This design was run with a modified .lib file in place of the original IHP SG13G2 PDK's. Gate delays, capacitances and power were changed (see the excerpt below), so these are not the results of the original IHP SG13G2. The PDK's .lef, .gds and wire RC files are unchanged.

<file path="src/rtl/fifo_ctrl_pkg.sv">
// Shared sizing for the FIFO controller, its register file and the FIFO top level.
package fifo_ctrl_pkg;

  localparam int WIDTH_DEF     = 4;
  localparam int WORD_LINE_DEF = 3;
  localparam int DEPTH_DEF     = 1 << WORD_LINE_DEF;

  function automatic int depth_of(input int word_line);
    return 1 << word_line;
  endfunction

endpackage

</file>
<file path="src/rtl/fifo_ctrl_if.sv">
// Register-file port bundle: one write port and asynchronous read port 0.
interface fifo_ctrl_if
  import fifo_ctrl_pkg::*;
#(
  parameter int WIDTH     = WIDTH_DEF,
  parameter int WORD_LINE = WORD_LINE_DEF
);

  logic                 rf_we;
  logic [WORD_LINE-1:0] rf_wa;
  logic [WIDTH-1:0]     rf_wd;
  logic [WORD_LINE-1:0] rf_ra0;
  logic [WIDTH-1:0]     rf_rd0;

  modport master (output rf_we, output rf_wa, output rf_wd, output rf_ra0, input rf_rd0);
  modport slave  (input rf_we, input rf_wa, input rf_wd, input rf_ra0, output rf_rd0);

endinterface

</file>
<file path="src/rtl/fifo_ctrl_edge_pulse.sv">
// Synchronises a slow level input and emits one pulse per rising edge.
module fifo_ctrl_edge_pulse (
  input  logic clk,
  input  logic rst_n,
  input  logic x,
  output logic pulse
);

  logic s1_r;
  logic s2_r;
  logic s3_r;

  // synchroniser plus one delay stage for edge detection
  always_ff @(posedge clk or negedge rst_n) begin
    if (!rst_n) begin
      s1_r <= 1'b0;
      s2_r <= 1'b0;
      s3_r <= 1'b0;
    end else begin
      s1_r <= x;
      s2_r <= s1_r;
      s3_r <= s2_r;
    end
  end

  assign pulse = s2_r & ~s3_r;

endmodule

</file>
<file path="src/rtl/fifo_ctrl.sv">
// Circular FIFO controller driving an external 2-read/1-write register file.
module fifo_ctrl
  import fifo_ctrl_pkg::*;
#(
  parameter int WIDTH     = WIDTH_DEF,
  parameter int WORD_LINE = WORD_LINE_DEF
) (
  input  logic                 clk,
  input  logic                 rst_n,
  input  logic                 en_in,
  input  logic                 en_out,
  input  logic [WIDTH-1:0]     din,
  output logic [WIDTH-1:0]     dout,
  output logic                 dout_vld,
  output logic                 full,
  output logic                 empty,
  output logic [WORD_LINE:0]   count,
  output logic                 err,
  fifo_ctrl_if.master          rf
);

  localparam int CW = WORD_LINE + 1;
  localparam logic [CW-1:0] DEPTH_CNT = CW'(depth_of(WORD_LINE));

  logic                 push_p_s;
  logic                 pop_p_s;
  logic                 do_push_s;
  logic                 do_pop_s;
  logic                 full_s;
  logic                 empty_s;
  logic [CW-1:0]        count_nxt_s;
  logic [WORD_LINE-1:0] head_r;
  logic [WORD_LINE-1:0] tail_r;
  logic [CW-1:0]        count_r;
  logic [WIDTH-1:0]     dout_r;
  logic                 dout_vld_r;
  logic                 err_r;

  fifo_ctrl_edge_pulse u_push_pulse (.clk(clk), .rst_n(rst_n), .x(en_in),  .pulse(push_p_s));
  fifo_ctrl_edge_pulse u_pop_pulse  (.clk(clk), .rst_n(rst_n), .x(en_out), .pulse(pop_p_s));

  // flags as they stand at the start of the cycle gate both operations
  assign full_s    = (count_r == DEPTH_CNT);
  assign empty_s   = (count_r == CW'(0));
  assign do_push_s = push_p_s & ~full_s;
  assign do_pop_s  = pop_p_s & ~empty_s;

  // occupancy update for every push/pop combination
  always_comb begin
    count_nxt_s = count_r;
    case ({do_push_s, do_pop_s})
      2'b10:   count_nxt_s = count_r + CW'(1);
      2'b01:   count_nxt_s = count_r - CW'(1);
      default: count_nxt_s = count_r;
    endcase
  end

  // pointers, occupancy, popped data and status pulses
  always_ff @(posedge clk or negedge rst_n) begin
    if (!rst_n) begin
      head_r     <= '0;
      tail_r     <= '0;
      count_r    <= '0;
      dout_r     <= '0;
      dout_vld_r <= 1'b0;
      err_r      <= 1'b0;
    end else begin
      count_r    <= count_nxt_s;
      dout_vld_r <= do_pop_s;
      err_r      <= (push_p_s & full_s) | (pop_p_s & empty_s);
      if (do_push_s) begin
        tail_r <= tail_r + WORD_LINE'(1);
      end
      if (do_pop_s) begin
        head_r <= head_r + WORD_LINE'(1);
        dout_r <= rf.rf_rd0;
      end
    end
  end

  assign rf.rf_we  = do_push_s;
  assign rf.rf_wa  = tail_r;
  assign rf.rf_wd  = din;
  assign rf.rf_ra0 = head_r;

  assign dout     = dout_r;
  assign dout_vld = dout_vld_r;
  assign err      = err_r;
  assign count    = count_r;
  assign full     = full_s;
  assign empty    = empty_s;

endmodule

</file>
<file path="src/flat_wrapper.sv">
// flat-port wrapper written by rule: the top's interface ports become plain ports
module fifo_ctrl_flat import fifo_ctrl_pkg::*;
#(
  parameter int WIDTH     = WIDTH_DEF,
  parameter int WORD_LINE = WORD_LINE_DEF
)
  (clk, rst_n, en_in, en_out, din, dout, dout_vld, full, empty, count, err, rf_rf_we, rf_rf_wa, rf_rf_wd, rf_rf_ra0, rf_rf_rd0);
  fifo_ctrl_if #(.WIDTH(WIDTH), .WORD_LINE(WORD_LINE)) rf_i ();
  input  logic clk;
  input  logic rst_n;
  input  logic en_in;
  input  logic en_out;
  input  logic [WIDTH-1:0] din;
  output logic [WIDTH-1:0] dout;
  output logic dout_vld;
  output logic full;
  output logic empty;
  output logic [WORD_LINE:0] count;
  output logic err;
  output wire logic [$bits(rf_i.rf_we)-1:0] rf_rf_we;
  output wire logic [$bits(rf_i.rf_wa)-1:0] rf_rf_wa;
  output wire logic [$bits(rf_i.rf_wd)-1:0] rf_rf_wd;
  output wire logic [$bits(rf_i.rf_ra0)-1:0] rf_rf_ra0;
  input wire logic [$bits(rf_i.rf_rd0)-1:0] rf_rf_rd0;
  assign rf_rf_we = rf_i.rf_we;
  assign rf_rf_wa = rf_i.rf_wa;
  assign rf_rf_wd = rf_i.rf_wd;
  assign rf_rf_ra0 = rf_i.rf_ra0;
  assign rf_i.rf_rd0 = rf_rf_rd0;
  fifo_ctrl #(.WIDTH(WIDTH), .WORD_LINE(WORD_LINE)) u_core (.clk(clk), .rst_n(rst_n), .en_in(en_in), .en_out(en_out), .din(din), .dout(dout), .dout_vld(dout_vld), .full(full), .empty(empty), .count(count), .err(err), .rf(rf_i));
endmodule
</file>
<file path="config.mk">
export PLATFORM = ihp-sg13g2
export DESIGN_NAME = fifo_ctrl_flat
export DESIGN_NICKNAME = d
export VERILOG_FILES = /design/src/rtl/fifo_ctrl_pkg.sv /design/src/rtl/fifo_ctrl_if.sv /design/src/rtl/fifo_ctrl_edge_pulse.sv /design/src/rtl/fifo_ctrl.sv /design/src/flat_wrapper.sv
export SDC_FILE = /design/constraint.sdc
export NUM_CORES = 1
export LEC_CHECK = 0
export ABC_AREA = 1
export BUFFER_PORTS_ARGS = -buffer_cell sg13g2_buf_2
export CAP_MARGIN = 10
export CELL_PAD_IN_SITES_DETAIL_PLACEMENT = 1
export CELL_PAD_IN_SITES_GLOBAL_PLACEMENT = 1
export CORE_UTILIZATION = 39
export CTS_BUF_LIST = sg13g2_buf_16
export DETAILED_ROUTE_END_ITERATION = 10
export LIB_FILES = /design/modified/sg13g2_stdcell_typ_1p20V_25C.lib
export PLACE_DENSITY = 0.78
export SLEW_MARGIN = 15
export SYNTH_ARGS = -nofsm -noshare
export SYNTH_HDL_FRONTEND = slang
export SYNTH_SLANG_ARGS = --single-unit
</file>
<file path="constraint.sdc">
create_clock -name clk -period 1.6 [get_ports clk]
set_clock_uncertainty 0.05 [all_clocks]
set_input_delay 0 -clock clk [delete_from_list [all_inputs] [get_ports clk]]
set_output_delay 0 -clock clk [all_outputs]
set_load 0.01 [all_outputs]
</file>
<file path="ihp-sg13g2_excerpts/config.mk">
# Some lines of ihp-sg13g2/config.mk
# A value set with ?= is a default, which the design's own settings replace.
export DONT_USE_CELLS += \
sg13g2_lgcp_1 \
sg13g2_sighold \
sg13g2_slgcp_1 \
sg13g2_dfrbp_2
export MIN_ROUTING_LAYER    ?= Metal2
export MAX_ROUTING_LAYER    ?= Metal5
</file>
<file path="ihp-sg13g2_excerpts/tech.lef">
# Some lines of ihp-sg13g2/lef/sg13g2_tech.lef
LAYER Metal1
  TYPE ROUTING ;
  DIRECTION HORIZONTAL ;
  PITCH 0.42 ;
  WIDTH 0.16 ;
END Metal1
LAYER Metal2
  TYPE ROUTING ;
  DIRECTION VERTICAL ;
  PITCH 0.48 ;
  WIDTH 0.20 ;
END Metal2
LAYER Metal3
  TYPE ROUTING ;
  DIRECTION HORIZONTAL ;
  PITCH 0.42 ;
  WIDTH 0.20 ;
END Metal3
LAYER Metal4
  TYPE ROUTING ;
  DIRECTION VERTICAL ;
  PITCH 0.48 ;
  WIDTH 0.20 ;
END Metal4
LAYER Metal5
  TYPE ROUTING ;
  DIRECTION HORIZONTAL ;
  PITCH 0.42 ;
  WIDTH 0.20 ;
END Metal5
# Some lines of ihp-sg13g2/lef/sg13g2_stdcell.lef
SITE CoreSite
  CLASS CORE ;
  SIZE 0.48 BY 3.78 ;
END CoreSite
</file>
<file path="ihp-sg13g2_excerpts/setRC.tcl">
# Some lines of ihp-sg13g2/setRC.tcl
# kohm/um and pF/um, for estimates until the routed wires are extracted.
set_layer_rc -layer Metal2 -resistance 2.53519E-03 -capacitance 1.69121E-04
set_layer_rc -layer Metal3 -resistance 1.54329E-03 -capacitance 1.82832E-04
set_layer_rc -layer Metal4 -resistance 6.31424E-04 -capacitance 1.66454E-04
set_layer_rc -layer Metal5 -resistance 6.84051E-04 -capacitance 8.57431E-05
set_wire_rc -signal -resistance 2.07259E-03 -capacitance 1.73072E-04
set_wire_rc -clock -resistance 2.48603E-03 -capacitance 1.44812E-04
</file>
<file path="ihp-sg13g2_excerpts/modified/cells.lib">
/* modified .lib: these are not the original PDK's values */
/* Excerpt of the modified library that the flow read. It holds, for a selection of cell families,
   the type with the most total area after synthesis of run 1. It also covers part of the worst
   setup path after layout of run 1. Delay tables are given for some arcs of that path, cut to the
   rows and columns near its slews and loads. Of an arc's conditions, only those that set its delay
   on the path are kept. Further tables are examples, with their first few index points only.
   Everything else is left out. */
/* /design/modified/sg13g2_stdcell_typ_1p20V_25C.lib (modified) */
library (sg13g2_stdcell_typ_1p20V_25C) {
  delay_model : table_lookup;
  capacitive_load_unit (1,pf);
  leakage_power_unit : "1pW";
  time_unit : "1ns";
  voltage_unit : "1V";
  input_threshold_pct_fall : 50;
  input_threshold_pct_rise : 50;
  nom_voltage : 1.2;
  output_threshold_pct_fall : 50;
  output_threshold_pct_rise : 50;
  slew_lower_threshold_pct_fall : 20;
  slew_lower_threshold_pct_rise : 20;
  slew_upper_threshold_pct_fall : 80;
  slew_upper_threshold_pct_rise : 80;
  power_lut_template (POWER_7x7ds1) {
    variable_1 : input_transition_time;
    variable_2 : total_output_net_capacitance;
  }
  lu_table_template (TIMING_DELAY_7x7ds1) {
    variable_1 : input_net_transition;
    variable_2 : total_output_net_capacitance;
  }
  power_lut_template (passive_POWER_7x1ds1) {
    variable_1 : input_transition_time;
  }
  cell (sg13g2_a21oi_1) {
    area : 9.072;
    cell_leakage_power : 117.911;
    pin (Y) {
      direction : "output";
      function : "!((A1*A2)+B1)";
      timing () {
        related_pin : "B1";
        timing_sense : negative_unate;
        timing_type : combinational;
        when : "(A1 * !A2)";
        cell_fall (TIMING_DELAY_7x7ds1) {
          index_1 ("0.0186, 0.0966, 0.174");
          index_2 ("0.001, 0.0234, 0.039");
          values ( \
            "0.024042, 0.0803013, 0.117806", \
            "0.0475724, 0.130165, 0.170945", \
            "0.0600938, 0.167421, 0.21523" \
          );
        }
      }
    }
    pin (A1) {
      direction : "input";
      capacitance : 0.00322489;
      rise_capacitance : 0.00319493;
      fall_capacitance : 0.00325485;
    }
    pin (A2) {
      direction : "input";
      capacitance : 0.00326295;
      rise_capacitance : 0.00331253;
      fall_capacitance : 0.00321338;
    }
    pin (B1) {
      direction : "input";
      capacitance : 0.00307977;
      rise_capacitance : 0.00315522;
      fall_capacitance : 0.00300434;
    }
  }
  cell (sg13g2_buf_1) {
    area : 7.2576;
    cell_leakage_power : 57.3648;
    pin (X) {
      direction : "output";
      function : "A";
      timing () {
        related_pin : "A";
        timing_sense : positive_unate;
        timing_type : combinational;
        cell_rise (TIMING_DELAY_7x7ds1) {
          index_1 ("0.0186, 0.0966, 0.174");
          index_2 ("0.001, 0.0234");
          values ( \
            "0.0591441, 0.137225", \
            "0.0987394, 0.177581", \
            "0.123508, 0.203227" \
          );
        }
      }
    }
    pin (A) {
      direction : "input";
      capacitance : 0.00183335;
      rise_capacitance : 0.00185711;
      fall_capacitance : 0.00180958;
    }
  }
  cell (sg13g2_dfrbpq_1) {
    area : 48.9888;
    cell_leakage_power : 556.462;
    pin (Q) {
      direction : "output";
      function : "IQ";
      timing () {
        related_pin : "CLK";
        timing_sense : non_unate;
        timing_type : rising_edge;
        cell_fall (TIMING_DELAY_7x7ds1) {
          index_1 ("0.0186, 0.0966, 0.174");
          index_2 ("0.001, 0.0234, 0.039");
          values ( \
            "0.145028, 0.196571, 0.229107", \
            "0.18038, 0.232042, 0.264707", \
            "0.204146, 0.255781, 0.28841" \
          );
        }
      }
    }
    pin (CLK) {
      direction : "input";
      capacitance : 0.00254811;
      rise_capacitance : 0.0027318;
      fall_capacitance : 0.00233379;
      internal_power () {
        rise_power (passive_POWER_7x1ds1) {
          index_1 ("0.0186, 0.0966");
          values ( \
            "0.0173435, 0.016737" \
          );
        }
      }
    }
    pin (D) {
      direction : "input";
      capacitance : 0.00130605;
      rise_capacitance : 0.00129677;
      fall_capacitance : 0.00131534;
    }
    pin (RESET_B) {
      direction : "input";
      capacitance : 0.00467973;
      rise_capacitance : 0.00468886;
      fall_capacitance : 0.00467211;
    }
    ff (IQ,IQN) {
      clear : "RESET_B'";
      clocked_on : "CLK";
      next_state : "D";
    }
  }
  cell (sg13g2_inv_1) {
    area : 5.4432;
    cell_leakage_power : 51.6626;
    pin (Y) {
      direction : "output";
      function : "!(A)";
      timing () {
        related_pin : "A";
        timing_sense : negative_unate;
        timing_type : combinational;
        cell_fall (TIMING_DELAY_7x7ds1) {
          index_1 ("0.174, 0.3294, 0.6408");
          index_2 ("0.001, 0.0234");
          values ( \
            "0.0549434, 0.165566", \
            "0.0697252, 0.221096", \
            "0.0899973, 0.30312" \
          );
        }
      }
    }
    pin (A) {
      direction : "input";
      capacitance : 0.0030395;
      rise_capacitance : 0.00309435;
      fall_capacitance : 0.00298465;
    }
  }
  cell (sg13g2_mux2_2) {
    area : 19.9584;
    cell_leakage_power : 300.013;
    pin (X) {
      direction : "output";
      function : "(!S*A0)+(S*A1)";
      timing () {
        related_pin : "A0";
        timing_sense : positive_unate;
        timing_type : combinational;
        cell_rise (TIMING_DELAY_7x7ds1) {
          index_1 ("0.0186, 0.0966");
          index_2 ("0.001, 0.0468");
          values ( \
            "0.132317, 0.24661", \
            "0.187703, 0.302654" \
          );
        }
      }
      internal_power () {
        related_pin : "S";
        rise_power (POWER_7x7ds1) {
          index_1 ("0.0186, 0.0966, 0.174");
          index_2 ("0.001, 0.0468");
          values ( \
            "0.0227133, 0.0240778", \
            "0.0226556, 0.0239237", \
            "0.0227595, 0.0236403" \
          );
        }
      }
    }
    pin (A0) {
      direction : "input";
      capacitance : 0.00252259;
      rise_capacitance : 0.00255851;
      fall_capacitance : 0.00248667;
    }
    pin (A1) {
      direction : "input";
      capacitance : 0.0026165;
      rise_capacitance : 0.00265254;
      fall_capacitance : 0.00258045;
    }
    pin (S) {
      direction : "input";
      capacitance : 0.00458838;
      rise_capacitance : 0.00463063;
      fall_capacitance : 0.00454613;
    }
  }
  cell (sg13g2_nand2_2) {
    area : 10.8864;
    cell_leakage_power : 86.7213;
    pin (Y) {
      direction : "output";
      function : "!(A*B)";
      timing () {
        related_pin : "A";
        timing_sense : negative_unate;
        timing_type : combinational;
        cell_rise (TIMING_DELAY_7x7ds1) {
          index_1 ("0.0966, 0.174");
          index_2 ("0.001, 0.0468");
          values ( \
            "0.037413, 0.124178", \
            "0.0460068, 0.156444" \
          );
        }
      }
    }
    pin (A) {
      direction : "input";
      capacitance : 0.0058712;
      rise_capacitance : 0.00596843;
      fall_capacitance : 0.00577398;
    }
    pin (B) {
      direction : "input";
      capacitance : 0.00599879;
      rise_capacitance : 0.00624993;
      fall_capacitance : 0.00574765;
    }
  }
  cell (sg13g2_nor2_1) {
    area : 7.2576;
    pin (Y) {
      direction : "output";
      function : "!(A+B)";
      timing () {
        related_pin : "B";
        timing_sense : negative_unate;
        timing_type : combinational;
        cell_rise (TIMING_DELAY_7x7ds1) {
          index_1 ("0.0966, 0.174");
          index_2 ("0.001, 0.0234, 0.039");
          values ( \
            "0.0752306, 0.262113, 0.378461", \
            "0.0911697, 0.305019, 0.423028" \
          );
        }
      }
    }
    pin (A) {
      direction : "input";
      capacitance : 0.00234132;
      rise_capacitance : 0.00231938;
      fall_capacitance : 0.00236327;
    }
    pin (B) {
      direction : "input";
      capacitance : 0.00224768;
      rise_capacitance : 0.00230443;
      fall_capacitance : 0.00219091;
    }
  }
  cell (sg13g2_nor2_2) {
    area : 10.8864;
    cell_leakage_power : 132.689;
    pin (Y) {
      direction : "output";
      function : "!(A+B)";
    }
    pin (A) {
      direction : "input";
      capacitance : 0.00446856;
      rise_capacitance : 0.00443335;
      fall_capacitance : 0.00450376;
    }
    pin (B) {
      direction : "input";
      capacitance : 0.00431533;
      rise_capacitance : 0.00442836;
      fall_capacitance : 0.00420228;
    }
  }
  cell (sg13g2_o21ai_1) {
    area : 9.072;
    cell_leakage_power : 96.2464;
    pin (Y) {
      direction : "output";
      function : "!((A1+A2)*B1)";
      timing () {
        related_pin : "A1";
        timing_sense : negative_unate;
        timing_type : combinational;
        cell_rise (TIMING_DELAY_7x7ds1) {
          index_1 ("0.0186, 0.0966, 0.174");
          index_2 ("0.001, 0.0234");
          values ( \
            "0.0835519, 0.279534", \
            "0.119185, 0.32004", \
            "0.142355, 0.354706" \
          );
        }
      }
    }
    pin (A1) {
      direction : "input";
      capacitance : 0.00296696;
      rise_capacitance : 0.00304848;
      fall_capacitance : 0.00288545;
    }
    pin (A2) {
      direction : "input";
      capacitance : 0.00293973;
      rise_capacitance : 0.00310424;
      fall_capacitance : 0.00277522;
    }
    pin (B1) {
      direction : "input";
      capacitance : 0.00282447;
      rise_capacitance : 0.00290367;
      fall_capacitance : 0.00274528;
    }
  }
  cell (sg13g2_xnor2_1) {
    area : 14.5152;
    cell_leakage_power : 105.174;
    pin (Y) {
      direction : "output";
      function : "!(A^B)";
      timing () {
        related_pin : "A";
        timing_sense : non_unate;
        timing_type : combinational;
        cell_rise (TIMING_DELAY_7x7ds1) {
          index_1 ("0.0186, 0.0966");
          index_2 ("0.001, 0.0234");
          values ( \
            "0.0549401, 0.188279", \
            "0.0827572, 0.220769" \
          );
        }
      }
      internal_power () {
        related_pin : "B";
        rise_power (POWER_7x7ds1) {
          index_1 ("0.0186, 0.0966, 0.174");
          index_2 ("0.001, 0.0234");
          values ( \
            "0.0127275, 0.0126746", \
            "0.012188, 0.0124402", \
            "0.0121969, 0.0124625" \
          );
        }
      }
    }
    pin (A) {
      direction : "input";
      capacitance : 0.00444121;
      rise_capacitance : 0.00446743;
      fall_capacitance : 0.00441499;
    }
    pin (B) {
      direction : "input";
      capacitance : 0.00401976;
      rise_capacitance : 0.00403659;
      fall_capacitance : 0.00400294;
    }
  }
}
</file>
# results with the modified .lib
== After elaboration in Yosys (flattened, before gate mapping) ==
Cells that the tools add are included.
Word-level totals
  flip-flop bits (word level): 22
  input port bits: 12
Operators by class
  add/subtract/negate cells: 4
  equal/unequal tests: 3
  multiplexer cells: 1
  bitwise operators: 11
  reductions and logical operators: 2
Operators by type and width (count)
  $pmux W4 S2: 1
  $add A3 B1 Y3 const B: 2
  $and A1 B1 Y1: 6
  $add A4 B1 Y4 const B: 1
  $eq A4 B4 Y1 const B: 1
  $logic_not A4 Y1: 1
  $not A1 Y1: 4
  $sub A4 B1 Y4 const B: 1
  $eq A2 B1 Y1 const B: 1
  $eq A2 B2 Y1 const B: 1
  $reduce_bool A2 Y1: 1
  $or A1 B1 Y1: 1

== Logic depth before layout (Yosys ltp) ==
Gate-level depths: netlist of run 1.
  depth after elaboration: 5
  mapped depth: 13

== By module ==
From an unflattened synthesis of run 1, not the netlist that was laid out.
Second synthesis, totals
  cells, all modules: 83
  area, all modules: 1658.4 µm²
Modules (own cells, without submodules)
  fifo_ctrl: instances 1, cells an instance 73, area each 1328.1 µm²
  fifo_ctrl_edge_pulse: instances 2, cells an instance 5, area each 165.1 µm²

== Worst setup path before layout of run 1 ==
No wires, ideal clock.
  path type: flip-flop to flip-flop
  start point: reg u_core.count_r[0], in the netlist u_core.count[0]
  end point: reg u_core.count_r[3], in the netlist u_core.count[3]
  arrival: 0.975 ns
  data required time: 1.440 ns
  path slack: 0.465 ns
  stages on the path, launching flop included: 14
  path buffers: 0
  period minus slack after synthesis: 1.135 ns
  path through: dfrbpq_1 -> nor2_2 -> nand3_1 -> nand2_2 -> inv_4 -> nand2_2 -> nand2_2 -> a21oi_2 -> nand2_2 -> nand2_2 -> nand2_2 -> nand2_1 -> nand2_1 -> nand2_1
On the way
  cells in the longest elaborated chain, start to end: 5
  elaborated cells between the ends (all ways): 12
Ends and longest elaborated chain
  from (decl): RTL line fifo_ctrl.sv:34  | logic [CW-1:0] count_r;
  from (signal assigned): RTL line fifo_ctrl.sv:68  | count_r <= count_nxt_s;
  $logic_not A4 Y1 *: RTL line fifo_ctrl.sv:44  | assign empty_s = (count_r == CW'(0));
  $not A1 Y1 *: RTL line fifo_ctrl.sv:46  | assign do_pop_s = pop_p_s & ~empty_s;
  $and A1 B1 Y1 *: RTL line fifo_ctrl.sv:46
  net u_core.do_pop_s: RTL line fifo_ctrl.sv:28  | logic do_pop_s;
  $eq A2 B1 Y1 or $eq A2 B2 Y1 (tied branches): RTL line fifo_ctrl.sv:51  | case ({do_push_s, do_pop_s})
  $pmux W4 S2 or $reduce_bool A2 Y1 (tied branches)
Mark *: on every way through the listed nets, which the timed path passes. The rest lies on a longest branch.
A chain may end at the register's enable or synchronous reset.

== Final worst setup path of run 1 ==
  start point: reg u_core.count_r[0], in the netlist u_core.count[0]
  end point: reg u_core.count_r[1], in the netlist u_core.count[1]
On the way
  cells in the longest elaborated chain, start to end: 5
  elaborated cells between the ends (all ways): 12
Ends and longest elaborated chain (RTL line)
  $eq A4 B4 Y1 or $logic_not A4 Y1 (tied branches): fifo_ctrl.sv:43, fifo_ctrl.sv:44
  $not A1 Y1, on equally long branches: fifo_ctrl.sv:45, fifo_ctrl.sv:46
  $and A1 B1 Y1, on equally long branches: fifo_ctrl.sv:45, fifo_ctrl.sv:46
  $eq A2 B1 Y1 or $eq A2 B2 Y1 (tied branches): fifo_ctrl.sv:51
  $pmux W4 S2 or $reduce_bool A2 Y1 (tied branches)
Parallel ways exist; a longest one is shown, timed or not.

== The excerpt's cells in the synthesized netlist of run 1 ==
Instances and area
  dfrbpq_1: count 22, total area 1077.8 µm²
  xnor2_1: count 10, total area 145.2 µm²
  mux2_2: count 4, total area 79.8 µm²
  nand2_2: count 7, total area 76.2 µm²
  inv_1: count 8, total area 43.5 µm²
  buf_1: count 4, total area 29.0 µm²
  nor2_2: count 2, total area 21.8 µm²
  a21oi_1: count 2, total area 18.1 µm²
  nor2_1: count 2, total area 14.5 µm²
  o21ai_1: count 1, total area 9.1 µm²
  types not in the excerpt (8): count 24, total area 210.5 µm²
  all cells: count 86, total area 1725.5 µm²

== Worst setup path after layout of run 1, arc by arc ==
With extracted wires. A load is pins plus wire; the timer also models wire resistance, so a delay can differ from the table's value at that load.
Start of the path
  path type: flip-flop to flip-flop
  launch clock arrival: 0.1553 ns
Arc by arc
  dfrbpq_1: pins CLK->Q, transitions rise->fall, wire delay to the input 0.0000 ns, slew at the input 0.0249 ns, fanout 5, load capacitance 0.0260 pF, arc delay 0.2048 ns, arrival at the output 0.3601 ns
  nor2_2: pins A->Y, transitions fall->rise, wire delay to the input 0.0002 ns, slew at the input 0.0804 ns, fanout 2, load capacitance 0.0118 pF, arc delay 0.1198 ns, arrival at the output 0.4801 ns
  nand3_1: pins A->Y, transitions rise->fall, wire delay to the input 0.0002 ns, slew at the input 0.0927 ns, fanout 3, load capacitance 0.0160 pF, arc delay 0.1598 ns, arrival at the output 0.6401 ns
  nand2_2: pins A->Y, transitions fall->rise, wire delay to the input 0.0002 ns, slew at the input 0.1502 ns, fanout 5, load capacitance 0.0300 pF, arc delay 0.1083 ns, arrival at the output 0.7485 ns
  xnor2_1: pins A->Y, transitions rise->rise, wire delay to the input 0.0004 ns, slew at the input 0.0903 ns, fanout 3, load capacitance 0.0191 pF, arc delay 0.1916 ns, arrival at the output 0.9405 ns
  inv_1: pins A->Y, transitions rise->fall, wire delay to the input 0.0003 ns, slew at the input 0.1970 ns, fanout 5, load capacitance 0.0188 pF, arc delay 0.1498 ns, arrival at the output 1.0907 ns
  nor2_1: pins B->Y, transitions fall->rise, wire delay to the input 0.0001 ns, slew at the input 0.1170 ns, fanout 1, load capacitance 0.0044 pF, arc delay 0.1086 ns, arrival at the output 1.1994 ns
  a21oi_1: pins B1->Y, transitions rise->fall, wire delay to the input 0.0000 ns, slew at the input 0.0905 ns, fanout 1, load capacitance 0.0047 pF, arc delay 0.0589 ns, arrival at the output 1.2583 ns
End of the path
  arrival: 1.2583 ns
  data required time: 1.5858 ns
  path slack: 0.3275 ns

# results with the modified .lib
==> results of run 1 <==
-- critical path: stages, from the launching register on --
cell and delay, ns:
dfrbpq_1 0.20, nor2_2 0.12, nand3_1 0.16, nand2_2 0.11
xnor2_1 0.19, inv_1 0.15, nor2_1 0.11, a21oi_1 0.06
-- per-stage QoR --
step / hold slack (ns) / std cells
floorplan: -0.0197 / 86
global placement: -0.0500 / 111
detailed placement: -0.0500 / 111
CTS: 0.0489 / 125
global route: 0.0530 / 125
finish: 0.0559 / 125
-- layout by cell type (no fill, tap or decap), drive strengths merged --
cell type	count
nand2	17
nand3	6
buf	34
xor2	1
o21ai	1
nor2b	2
xnor2	10
nor2	4
mux2	4
dfrbpq	22
dlygate4sd3	7
inv	14
a21oi	3
-- per-layer routing --
metal	GRT usage, %	part of all wire (%)	vias to the layer above
Metal3	7.60	44	2
Metal1	-	-	361
Metal5	0	0	-
Metal4	0	0.49	0
Metal2	12.3	56	302
-- state kept, by name (all words and copies together), names as in the netlist --
register	count
u_core.err	1
u_core.dout	4
u_core.count	4
u_core.rf.rf_ra0	3
u_core.u_push_pulse.s3_r	1
u_core.u_pop_pulse.s3_r	1
u_core.u_pop_pulse.s1_r	1
u_core.u_pop_pulse.s2_r	1
u_core.rf.rf_wa	3
u_core.u_push_pulse.s1_r	1
u_core.u_push_pulse.s2_r	1
u_core.dout_vld	1
-- cell type report --
class | count | area (um2) | area share [%]
flip-flops and latches | 22 | 1080 | 46.7
multi-input cells | 48 | 543 | 23.5
repair buffers | 36 | 372 | 16.1
clock buffers | 5 | 227 | 9.83
inverters | 12 | 76.2 | 3.30
clock inverters | 2 | 10.9 | 0.472
-- logic make-up after synthesis --
family / Yosys count / synth area share [%]
multiplexers: 4 / 4.63
XOR/XNOR: 11 / 9.25
flip-flops: 22 / 62.5
buffers and inverters: 16 / 6.10
AO/OA/AOI/OAI: 4 / 2.42
AND/OR/NAND/NOR: 29 / 15.1
-- worst max-delay path by stage --
stage	slack, ns	start	endpoint
after floorplan	0.46	u_core.count[0]$_DFFE_PN0P_	u_core.count[3]$_DFFE_PN0P_
after global routing	0.18	u_core.count[0]$_DFFE_PN0P_	u_core.count[2]$_DFFE_PN0P_
after detailed placement	0.32	u_core.count[0]$_DFFE_PN0P_	u_core.count[2]$_DFFE_PN0P_
after global placement	0.34	u_core.count[0]$_DFFE_PN0P_	u_core.count[2]$_DFFE_PN0P_
after CTS	0.30	u_core.count[0]$_DFFE_PN0P_	u_core.count[1]$_DFFE_PN0P_
final	0.33	u_core.count[0]$_DFFE_PN0P_	u_core.count[1]$_DFFE_PN0P_
-- report_power, final --
| group | internal, W | switching [W] |
|---|---|---|
| Combinational | 0.000313 | 0.000216 |
| Clock | 0.000504 | 0.000148 |
| Sequential | 0.00150 | 0.0000825 |
| Total | 0.00232 | 0.000447 |
==> results.yml, run 1 <==
min_path:
  hold_end: "u_core.dout[2]$_DFFE_PN0P_"
  whs_path_depth: 2
  hold_start: "rf_rf_rd0[2]"
  hp-class: "primary input to register"
power:
  p_leak_nw: 97.7
  finalPower_w: 0.00277
  max-vdd-ir-drop_uv: 9140
  p_per_area_nw_per_um2: 1200
synthesis:
  synth_area_leader_cell: "dfrbpq_1"
  synth_nets: 98
  synth.most_common_cell: "dfrbpq_1"
  netlist_top_cells_area: "dfrbpq_1 (62%), xnor2_1 (8.4%), mux2_2 (4.6%)"
  synth_top_cell_area_share_pct: 62.5
  synthFlopType: "dfrbpq_1"
  synth_area_per_cell_um2: 20.1
  synthTopCellsByCount: "dfrbpq_1 (22), nand2_1 (10), xnor2_1 (10)"
  synth_area_um2: 1730
  ys_types: 18
  yosysWarnings: 1
  netlist_instances: 86
  ys_seq_area_share_pct: 62.5
  ys_ff_latch: 22
cells_and_area:
  layout-drive-gt1-share_pct: 40.0
  antenna_cells: 0
  fin_area_um2: 2310
  fillers: 275
  layout-area-overhead-vs-synth_pct: 33.6
  final_nets: 137
  fin_util_pct: 54.2
route:
  drtPass1Iterations: 2
  drc: 0
  drtIter0Drc: 27
  wl_per_cell_um: 24.6
  num_vias: 665
  wl_metal3_mm: 1.35
  wl_metal4_um: 15
  via_per_inst: 5.32
  drt-metal2-wl_mm: 1.72
  postRouteAntennaNets: 0
  routed_wl_mm: 3.08
timing:
  period_needed_ns: 1.27
  finalMaxSlewViolations: 0
  rsz0062_at_grt: "false"
  finalSetupTns_ns: 0
  setup_slack_ns: 0.328
  drv_fanout: 0
  finalSetupViolations: 0
  fmax_ghz: 0.786
  hold_viol: 0
  relSlewSlack_pct: 91.1
  tightest_slew_ns: 0.222
  fin_crit_sh_pct: 79.5
floorplanning:
  initial_core_util_pct: 40.5
  die_w_um: 102
  nWellTaps: 0
  num_io_pins: 35
  die_area_um2: 10300
  core_um2: 4260
  die_h_um: 102
  rows: 17
clock_network:
  cts_tree: "built"
  postCtsSetupBuffers: 0
  cts_buffers: 5
  holdBufCountCts: 7
  clock-sinks: 22
  clk-insertion-delay-late_ns: 0.16
  clk_pin_slew_worst_paths_ns: 0.02
  h-tree-depth: 2
  clock_path_buffers: 2
  postCtsResizedCells: 0
  clockRootBuffer: "buf_16"
status:
  outcome: "completed"
worst_setup_path:
  cp-start-kind: "register"
  regToRegSetupSlack_ns: 0.33
  cp_max_fo: 5
  reg2reg_from: "u_core.count[0]$_DFFE_PN0P_"
  crit_required_ns: 1.59
  worstSetupPathType: "register to register"
  critPathCaptureType: "register"
  r2r_end: "u_core.count[1]$_DFFE_PN0P_"
  arrival_ns: 1.26
  worstRegToRegCells: 7
global_route:
  grt_pass1_vias: 795
  grt_remaining_overflow: 0
  antenna_found_initial: 0
  grtUsageTotal_pct: 4.82
  grt_pass1_wl_mm: 5.18
  grt_max_degree: 8
job:
  maxCapViolations: 0
placed_design:
  place_area_um2: 1950
  io_buffers: 26
  preCtsSetupSlack_ns: 0.320
  dp_hpwl_mm: 2.28
  place.gp.congestion: 0.523
No activity file was read; power rests on OpenSTA's default activity.
==> inputs of run 2 (changes only) <==
==> constraint.sdc (replaced) <==
create_clock -name clk -period 1.3 [get_ports clk]
set_clock_uncertainty 0.05 [all_clocks]
set_input_delay 0 -clock clk [delete_from_list [all_inputs] [get_ports clk]]
set_output_delay 0 -clock clk [all_outputs]
set_load 0.01 [all_outputs]
# results with the modified .lib
==> results.yml, run 2 (same netlist as run 1, synthesis figures left out) <==
status:
  outcome: "completed"
route:
  num_vias: 659
  via_per_inst: 5.03
  routed_wl_mm: 3.24
  drc: 0
  wl_metal4_um: 40
  postRouteAntennaNets: 0
  drtPass1Iterations: 4
  drt-metal2-wl_mm: 1.85
  drtIter0Drc: 29
  wl_metal3_mm: 1.35
  wl_per_cell_um: 24.8
power:
  p_leak_nw: 96.8
  p_comb_share_pct: 19.8
  p_switching_w: 0.000565
  clkPwrFrac_pct: 23.6
  sw_frac_of_total_pct: 16.5
  max-vdd-ir-drop_uv: 9030
  p_per_area_nw_per_um2: 1460
  power_frac_seq_pct: 56.6
  finalPower_w: 0.00343
  intPower_w: 0.00287
clock_network:
  cts_tree: "built"
  h-tree-depth: 2
  clk_pin_slew_worst_paths_ns: 0.03
  cts_buffers: 5
  clockRootBuffer: "buf_16"
  clk-insertion-delay-late_ns: 0.16
  clock-sinks: 22
  clock_path_buffers: 2
cells_and_area:
  fin_area_um2: 2350
  layout-area-overhead-vs-synth_pct: 36.2
  fin_util_pct: 55.2
  layout-drive-gt1-share_pct: 38.2
  final_nets: 143
  antenna_cells: 0
  layout.cells.non_filler: 131
  final_common_cell: "buf_2"
  layout_common_cells: "buf_2 (26), dfrbpq_1 (22), nand2_1 (10), xnor2_1 (10), inv_1 (10)"
placed_design:
  io_buffers: 26
  dp_hpwl_mm: 2.39
  dp_cells: 115
  place.gp.congestion: 0.516
  place_area_um2: 1980
floorplanning:
  die_h_um: 102
  die_area_um2: 10300
  num_io_pins: 35
  rows: 17
  nWellTaps: 0
  die_w_um: 102
  initial_core_util_pct: 40.5
  core_um2: 4260
timing:
  fin_crit_sh_pct: 92.4
  relSlewSlack_pct: 89.6
  finalSetupViolations: 0
  fmax_ghz: 0.832
  drv_fanout: 0
  hold_viol: 0
  period_needed_ns: 1.20
  finalMaxSlewViolations: 0
  tightest_slew_ns: 0.262
global_route:
  grt_remaining_overflow: 0
  grtUsageTotal_pct: 4.81
  grt_pass1_wl_mm: 5.17
  grt_pass1_vias: 756
  antenna_found_initial: 0
  grt_max_degree: 9
worst_setup_path:
  arrival_ns: 1.19
  worstSetupPathType: "register to register"
  crit_required_ns: 1.29
  cp-start-kind: "register"
  cp_max_fo: 5
  critPathCaptureType: "register"
job:
  maxCapViolations: 0
min_path:
  hp-class: "primary input to register"
## run 2: cell types whose count changed in the layout (fill, tap and decap cells not counted), sizes merged
cell	change
buf	+6
## run 2: worst paths after layout
path,end,cells past startpoint,slack (ns),startpoint
setup / recovery,u_core.dout[1]$_DFFE_PN0P_,5,0.1,u_core.count[2]$_DFFE_PN0P_
hold / removal,u_core.dout[0]$_DFFE_PN0P_,2,0.05,rf_rf_rd0[0]
setup reg to reg,u_core.dout[1]$_DFFE_PN0P_,5,0.1,u_core.count[2]$_DFFE_PN0P_
hold reg to reg,u_core.u_pop_pulse.s2_r$_DFF_PN0_,0,0.13,u_core.u_pop_pulse.s1_r$_DFF_PN0_
max in group asynchronous,u_core.count[1]$_DFFE_PN0P_,3,0.45,rst_n
min in group asynchronous,u_core.dout[2]$_DFFE_PN0P_,2,0.42,rst_n
## run 2: layer usage
| metal | track usage (%) | part of all wire (%) | vias up |
|---|---|---|---|
| Metal5 | 0 | 0 | - |
| Metal4 | 0 | 1.2 | 0 |
| Metal3 | 7.47 | 42 | 2 |
| Metal2 | 12.4 | 57 | 287 |
| Metal1 | - | - | 370 |
## run 2: per-stage QoR
| step | hold slack [ns] | TNS (ns) | worst slack (ns) |
|---|---|---|---|
| 2_1_floorplan | -0.0197 | 0 | 0.165 |
| 3_3_place_gp | -0.0500 | 0 | 0.178 |
| 4_1_cts | 0.0453 | 0 | 0.109 |
| 6_report | 0.0516 | 0 | 0.0986 |
| 3_5_place_dp | -0.0500 | 0 | 0.127 |
| 5_1_grt | 0.0522 | -0.0372 | -0.0355 |
## run 2: what timing repair did
item / CTS / global route
setup buffers: 0 / 2
hold endpoints to repair: 7 / 0
gates resized for setup: 0 / 0
endpoints found under the setup margin: 0 / 1
hold buffers: 7 / 0
## run 2: power by group through the flow
| stage | Sequential [W] | Combinational (W) | Clock [W] |
|---|---|---|---|
| after CTS | 0.00195 | 0.000690 | 0.000819 |
| final | 0.00194 | 0.000680 | 0.000808 |
| after detailed placement | 0.00195 | 0.000666 | 0 |
| after global routing | 0.00196 | 0.000745 | 0.000856 |
| after global placement | 0.00194 | 0.000652 | 0 |
| after floorplan | 0.00199 | 0.000380 | 0 |
## run 2: cell type report
class	instances	area (um2)
multi-input combinational	48	543
clock buffer	5	227
inverter	12	76.2
fill	271	1910
clock inverter	2	10.9
sequential	22	1080
timing repair buffer	42	415
## run 2: worst max-delay path, cell delays in order, from the launching register on
cell      delay (ns)
dfrbpq_1        0.19
nor2_2          0.09
nand3_1         0.15
nand2_2         0.09
buf_1           0.19
mux2_2          0.32
==> inputs of run 3 (changes only) <==
--- a/config.mk
+++ b/config.mk
@@ -14,8 +14,9 @@
 export CTS_BUF_LIST = sg13g2_buf_16
 export DETAILED_ROUTE_END_ITERATION = 10
 export LIB_FILES = /design/modified/sg13g2_stdcell_typ_1p20V_25C.lib
-export PLACE_DENSITY = 0.78
+export PLACE_DENSITY = 0.79
 export SLEW_MARGIN = 15
 export SYNTH_ARGS = -nofsm -noshare
 export SYNTH_HDL_FRONTEND = slang
+export SYNTH_HIERARCHICAL = 1
 export SYNTH_SLANG_ARGS = --single-unit
# results with the modified .lib
==> results.yml, run 3 <==
route:
  drtIter0Drc: 31
  wl_metal4_um: 0
  via_per_inst: 5.08
  num_vias: 635
  drc: 0
  routed_wl_mm: 2.95
  drt-metal2-wl_mm: 1.54
  wl_per_cell_um: 23.6
  drtPass1Iterations: 2
  wl_metal3_mm: 1.41
  postRouteAntennaNets: 0
clock_network:
  clk-insertion-delay-late_ns: 0.15
  clk_pin_slew_worst_paths_ns: 0.02
  clock_path_buffers: 2
  h-tree-depth: 2
  cts_buffers: 5
  cts_tree: "built"
  clock-sinks: 22
  clockRootBuffer: "buf_16"
cells_and_area:
  area.sequential_um2: 1080
  fillers: 258
  multi_input_area_um2: 484
  layout-area-overhead-vs-synth_pct: 36.5
  antenna_cells: 0
  final_nets: 137
  layout_common_cells: "buf_2 (26), dfrbpq_1 (22), nand2_1 (15)"
  layout-drive-gt1-share_pct: 37.6
  fin_area_um2: 2260
  final_common_cell: "buf_2"
synthesis:
  yosysWarnings: 6
  synth_top_cell_area_share_pct: 65.0
  synth_area_um2: 1660
  synthFlopType: "dfrbpq_1"
  ys_ff_latch: 22
  synth_area_per_cell_um2: 20.0
  synth.most_common_cell: "dfrbpq_1"
  synth_area_leader_cell: "dfrbpq_1"
  ys_seq_area_share_pct: 65.0
  synth_nets: 95
  synthTopCellsByCount: "dfrbpq_1 (22), nand2_1 (15), inv_1 (9)"
  ys_types: 13
  netlist_instances: 83
  netlist_top_cells_area: "dfrbpq_1 (65%), nand2_1 (6.6%), xnor2_1 (6.1%)"
job:
  maxCapViolations: 0
floorplanning:
  die_area_um2: 10000
  initial_core_util_pct: 42.3
  core_um2: 3920
  nWellTaps: 0
  rows: 16
  num_io_pins: 35
  die_w_um: 100
  die_h_um: 100
placed_design:
  io_buffers: 26
  dp_hpwl_mm: 2.27
  preCtsSetupSlack_ns: 0.0426
  place.gp.congestion: 0.535
  place_area_um2: 1900
worst_setup_path:
  worstSetupPathType: "register to register"
  arrival_ns: 1.16
  cp_max_fo: 5
  regToRegSetupSlack_ns: 0.12
  critPathCaptureType: "register"
  cp-start-kind: "register"
  crit_required_ns: 1.29
min_path:
  hp-class: "primary input to async pin"
timing:
  relSlewSlack_pct: 91.3
  finalSetupTns_ns: 0
  period_needed_ns: 1.18
  fmax_ghz: 0.850
  fin_crit_sh_pct: 90.6
  finalSetupViolations: 0
  hold_viol: 0
  drv_fanout: 0
  finalMaxSlewViolations: 0
  setup_slack_ns: 0.123
  tightest_slew_ns: 0.219
global_route:
  grt_pass1_vias: 750
  grt_pass1_wl_mm: 4.92
  grt_remaining_overflow: 0
  grt_max_degree: 8
  grtUsageTotal_pct: 4.69
  antenna_found_initial: 0
power:
  p_per_area_nw_per_um2: 1500
  p_leak_nw: 83.2
  max-vdd-ir-drop_uv: 9370
status:
  outcome: "completed"
run 3: stage by stage:
| step | hold slack, ns | instances | power, W | utilization, % |
|---|---|---|---|---|
| after CTS | 0.0254 | 122 | 0.00342 | 56.9 |
| after global placement | -0.0500 | 109 | 0.00256 | 48.4 |
| final | 0.0256 | 125 | 0.00339 | 57.8 |
| after detailed placement | -0.0500 | 109 | 0.00259 | 48.4 |
| after global routing | 0.0279 | 125 | 0.00353 | 57.8 |
| after floorplan | -0.0197 | 83 | 0.00233 | - |
run 3: cells by family after synthesis:
group           synth area share, %
flops                          65.0
compound gates                 2.19
buf+inv                        6.02
mux                            4.81
xor+xnor                       7.88
simple gates                   14.1
run 3: routing by layer:
layer	vias to the layer above	track usage (%)	share of wire, %
Metal5	-	0	0
Metal4	0	0	0
Metal3	0	7.87	48
Metal2	280	11.3	52
Metal1	355	-	-
run 3: final cells by class:
type                            count  share of cell area [%]
Sequential cell                    22                    47.6
Timing Repair Buffer               39                    17.3
Multi-Input combinational cell     45                    21.4
Inverter                           12                    3.21
Clock buffer                        5                    10.0
Clock inverter                      2                   0.481
run 3: path summary, 6_finish.rpt:
| check | end | cells after the start | from |
|---|---|---|---|
| min in group clk | u_core/dout[3]$_DFFE_PN0P_ | 2 | rf_rf_rd0[3] |
| worst max register to register | u_core/dout[1]$_DFFE_PN0P_ | 5 | u_core/count[1]$_DFFE_PN0P_ |
| worst min register to register | u_core/u_push_pulse/s2_r$_DFF_PN0_ | 0 | u_core/u_push_pulse/s1_r$_DFF_PN0_ |
| worst min-delay path | u_core/dout[0]$_DFFE_PN0P_ | 1 | rst_n |
| worst max-delay path | u_core/dout[1]$_DFFE_PN0P_ | 5 | u_core/count[1]$_DFFE_PN0P_ |
| max in group asynchronous | u_core/u_push_pulse/s1_r$_DFF_PN0_ | 2 | rst_n |
run 3: worst max-delay path, stage by stage (launching register included):
cell and delay (ns):
dfrbpq_1 0.18, nor2_2 0.15, nand3_1 0.17, nand2_2 0.09
buf_4 0.15, mux2_2 0.27
run 3: what timing repair did:
item / 4_1_cts / 5_1_grt
hold buffers: 6 / 0
setup buffers: 0 / 3
hold endpoints to repair: 6 / 0
setup endpoints to repair: 0 / 7
resized for setup: 0 / 3
run 3: where the power goes:
group          total [W]  switching [W]  internal, W
sequential       0.00197      0.0000943      0.00188
clock           0.000803       0.000183     0.000620
combinational   0.000619       0.000260     0.000359
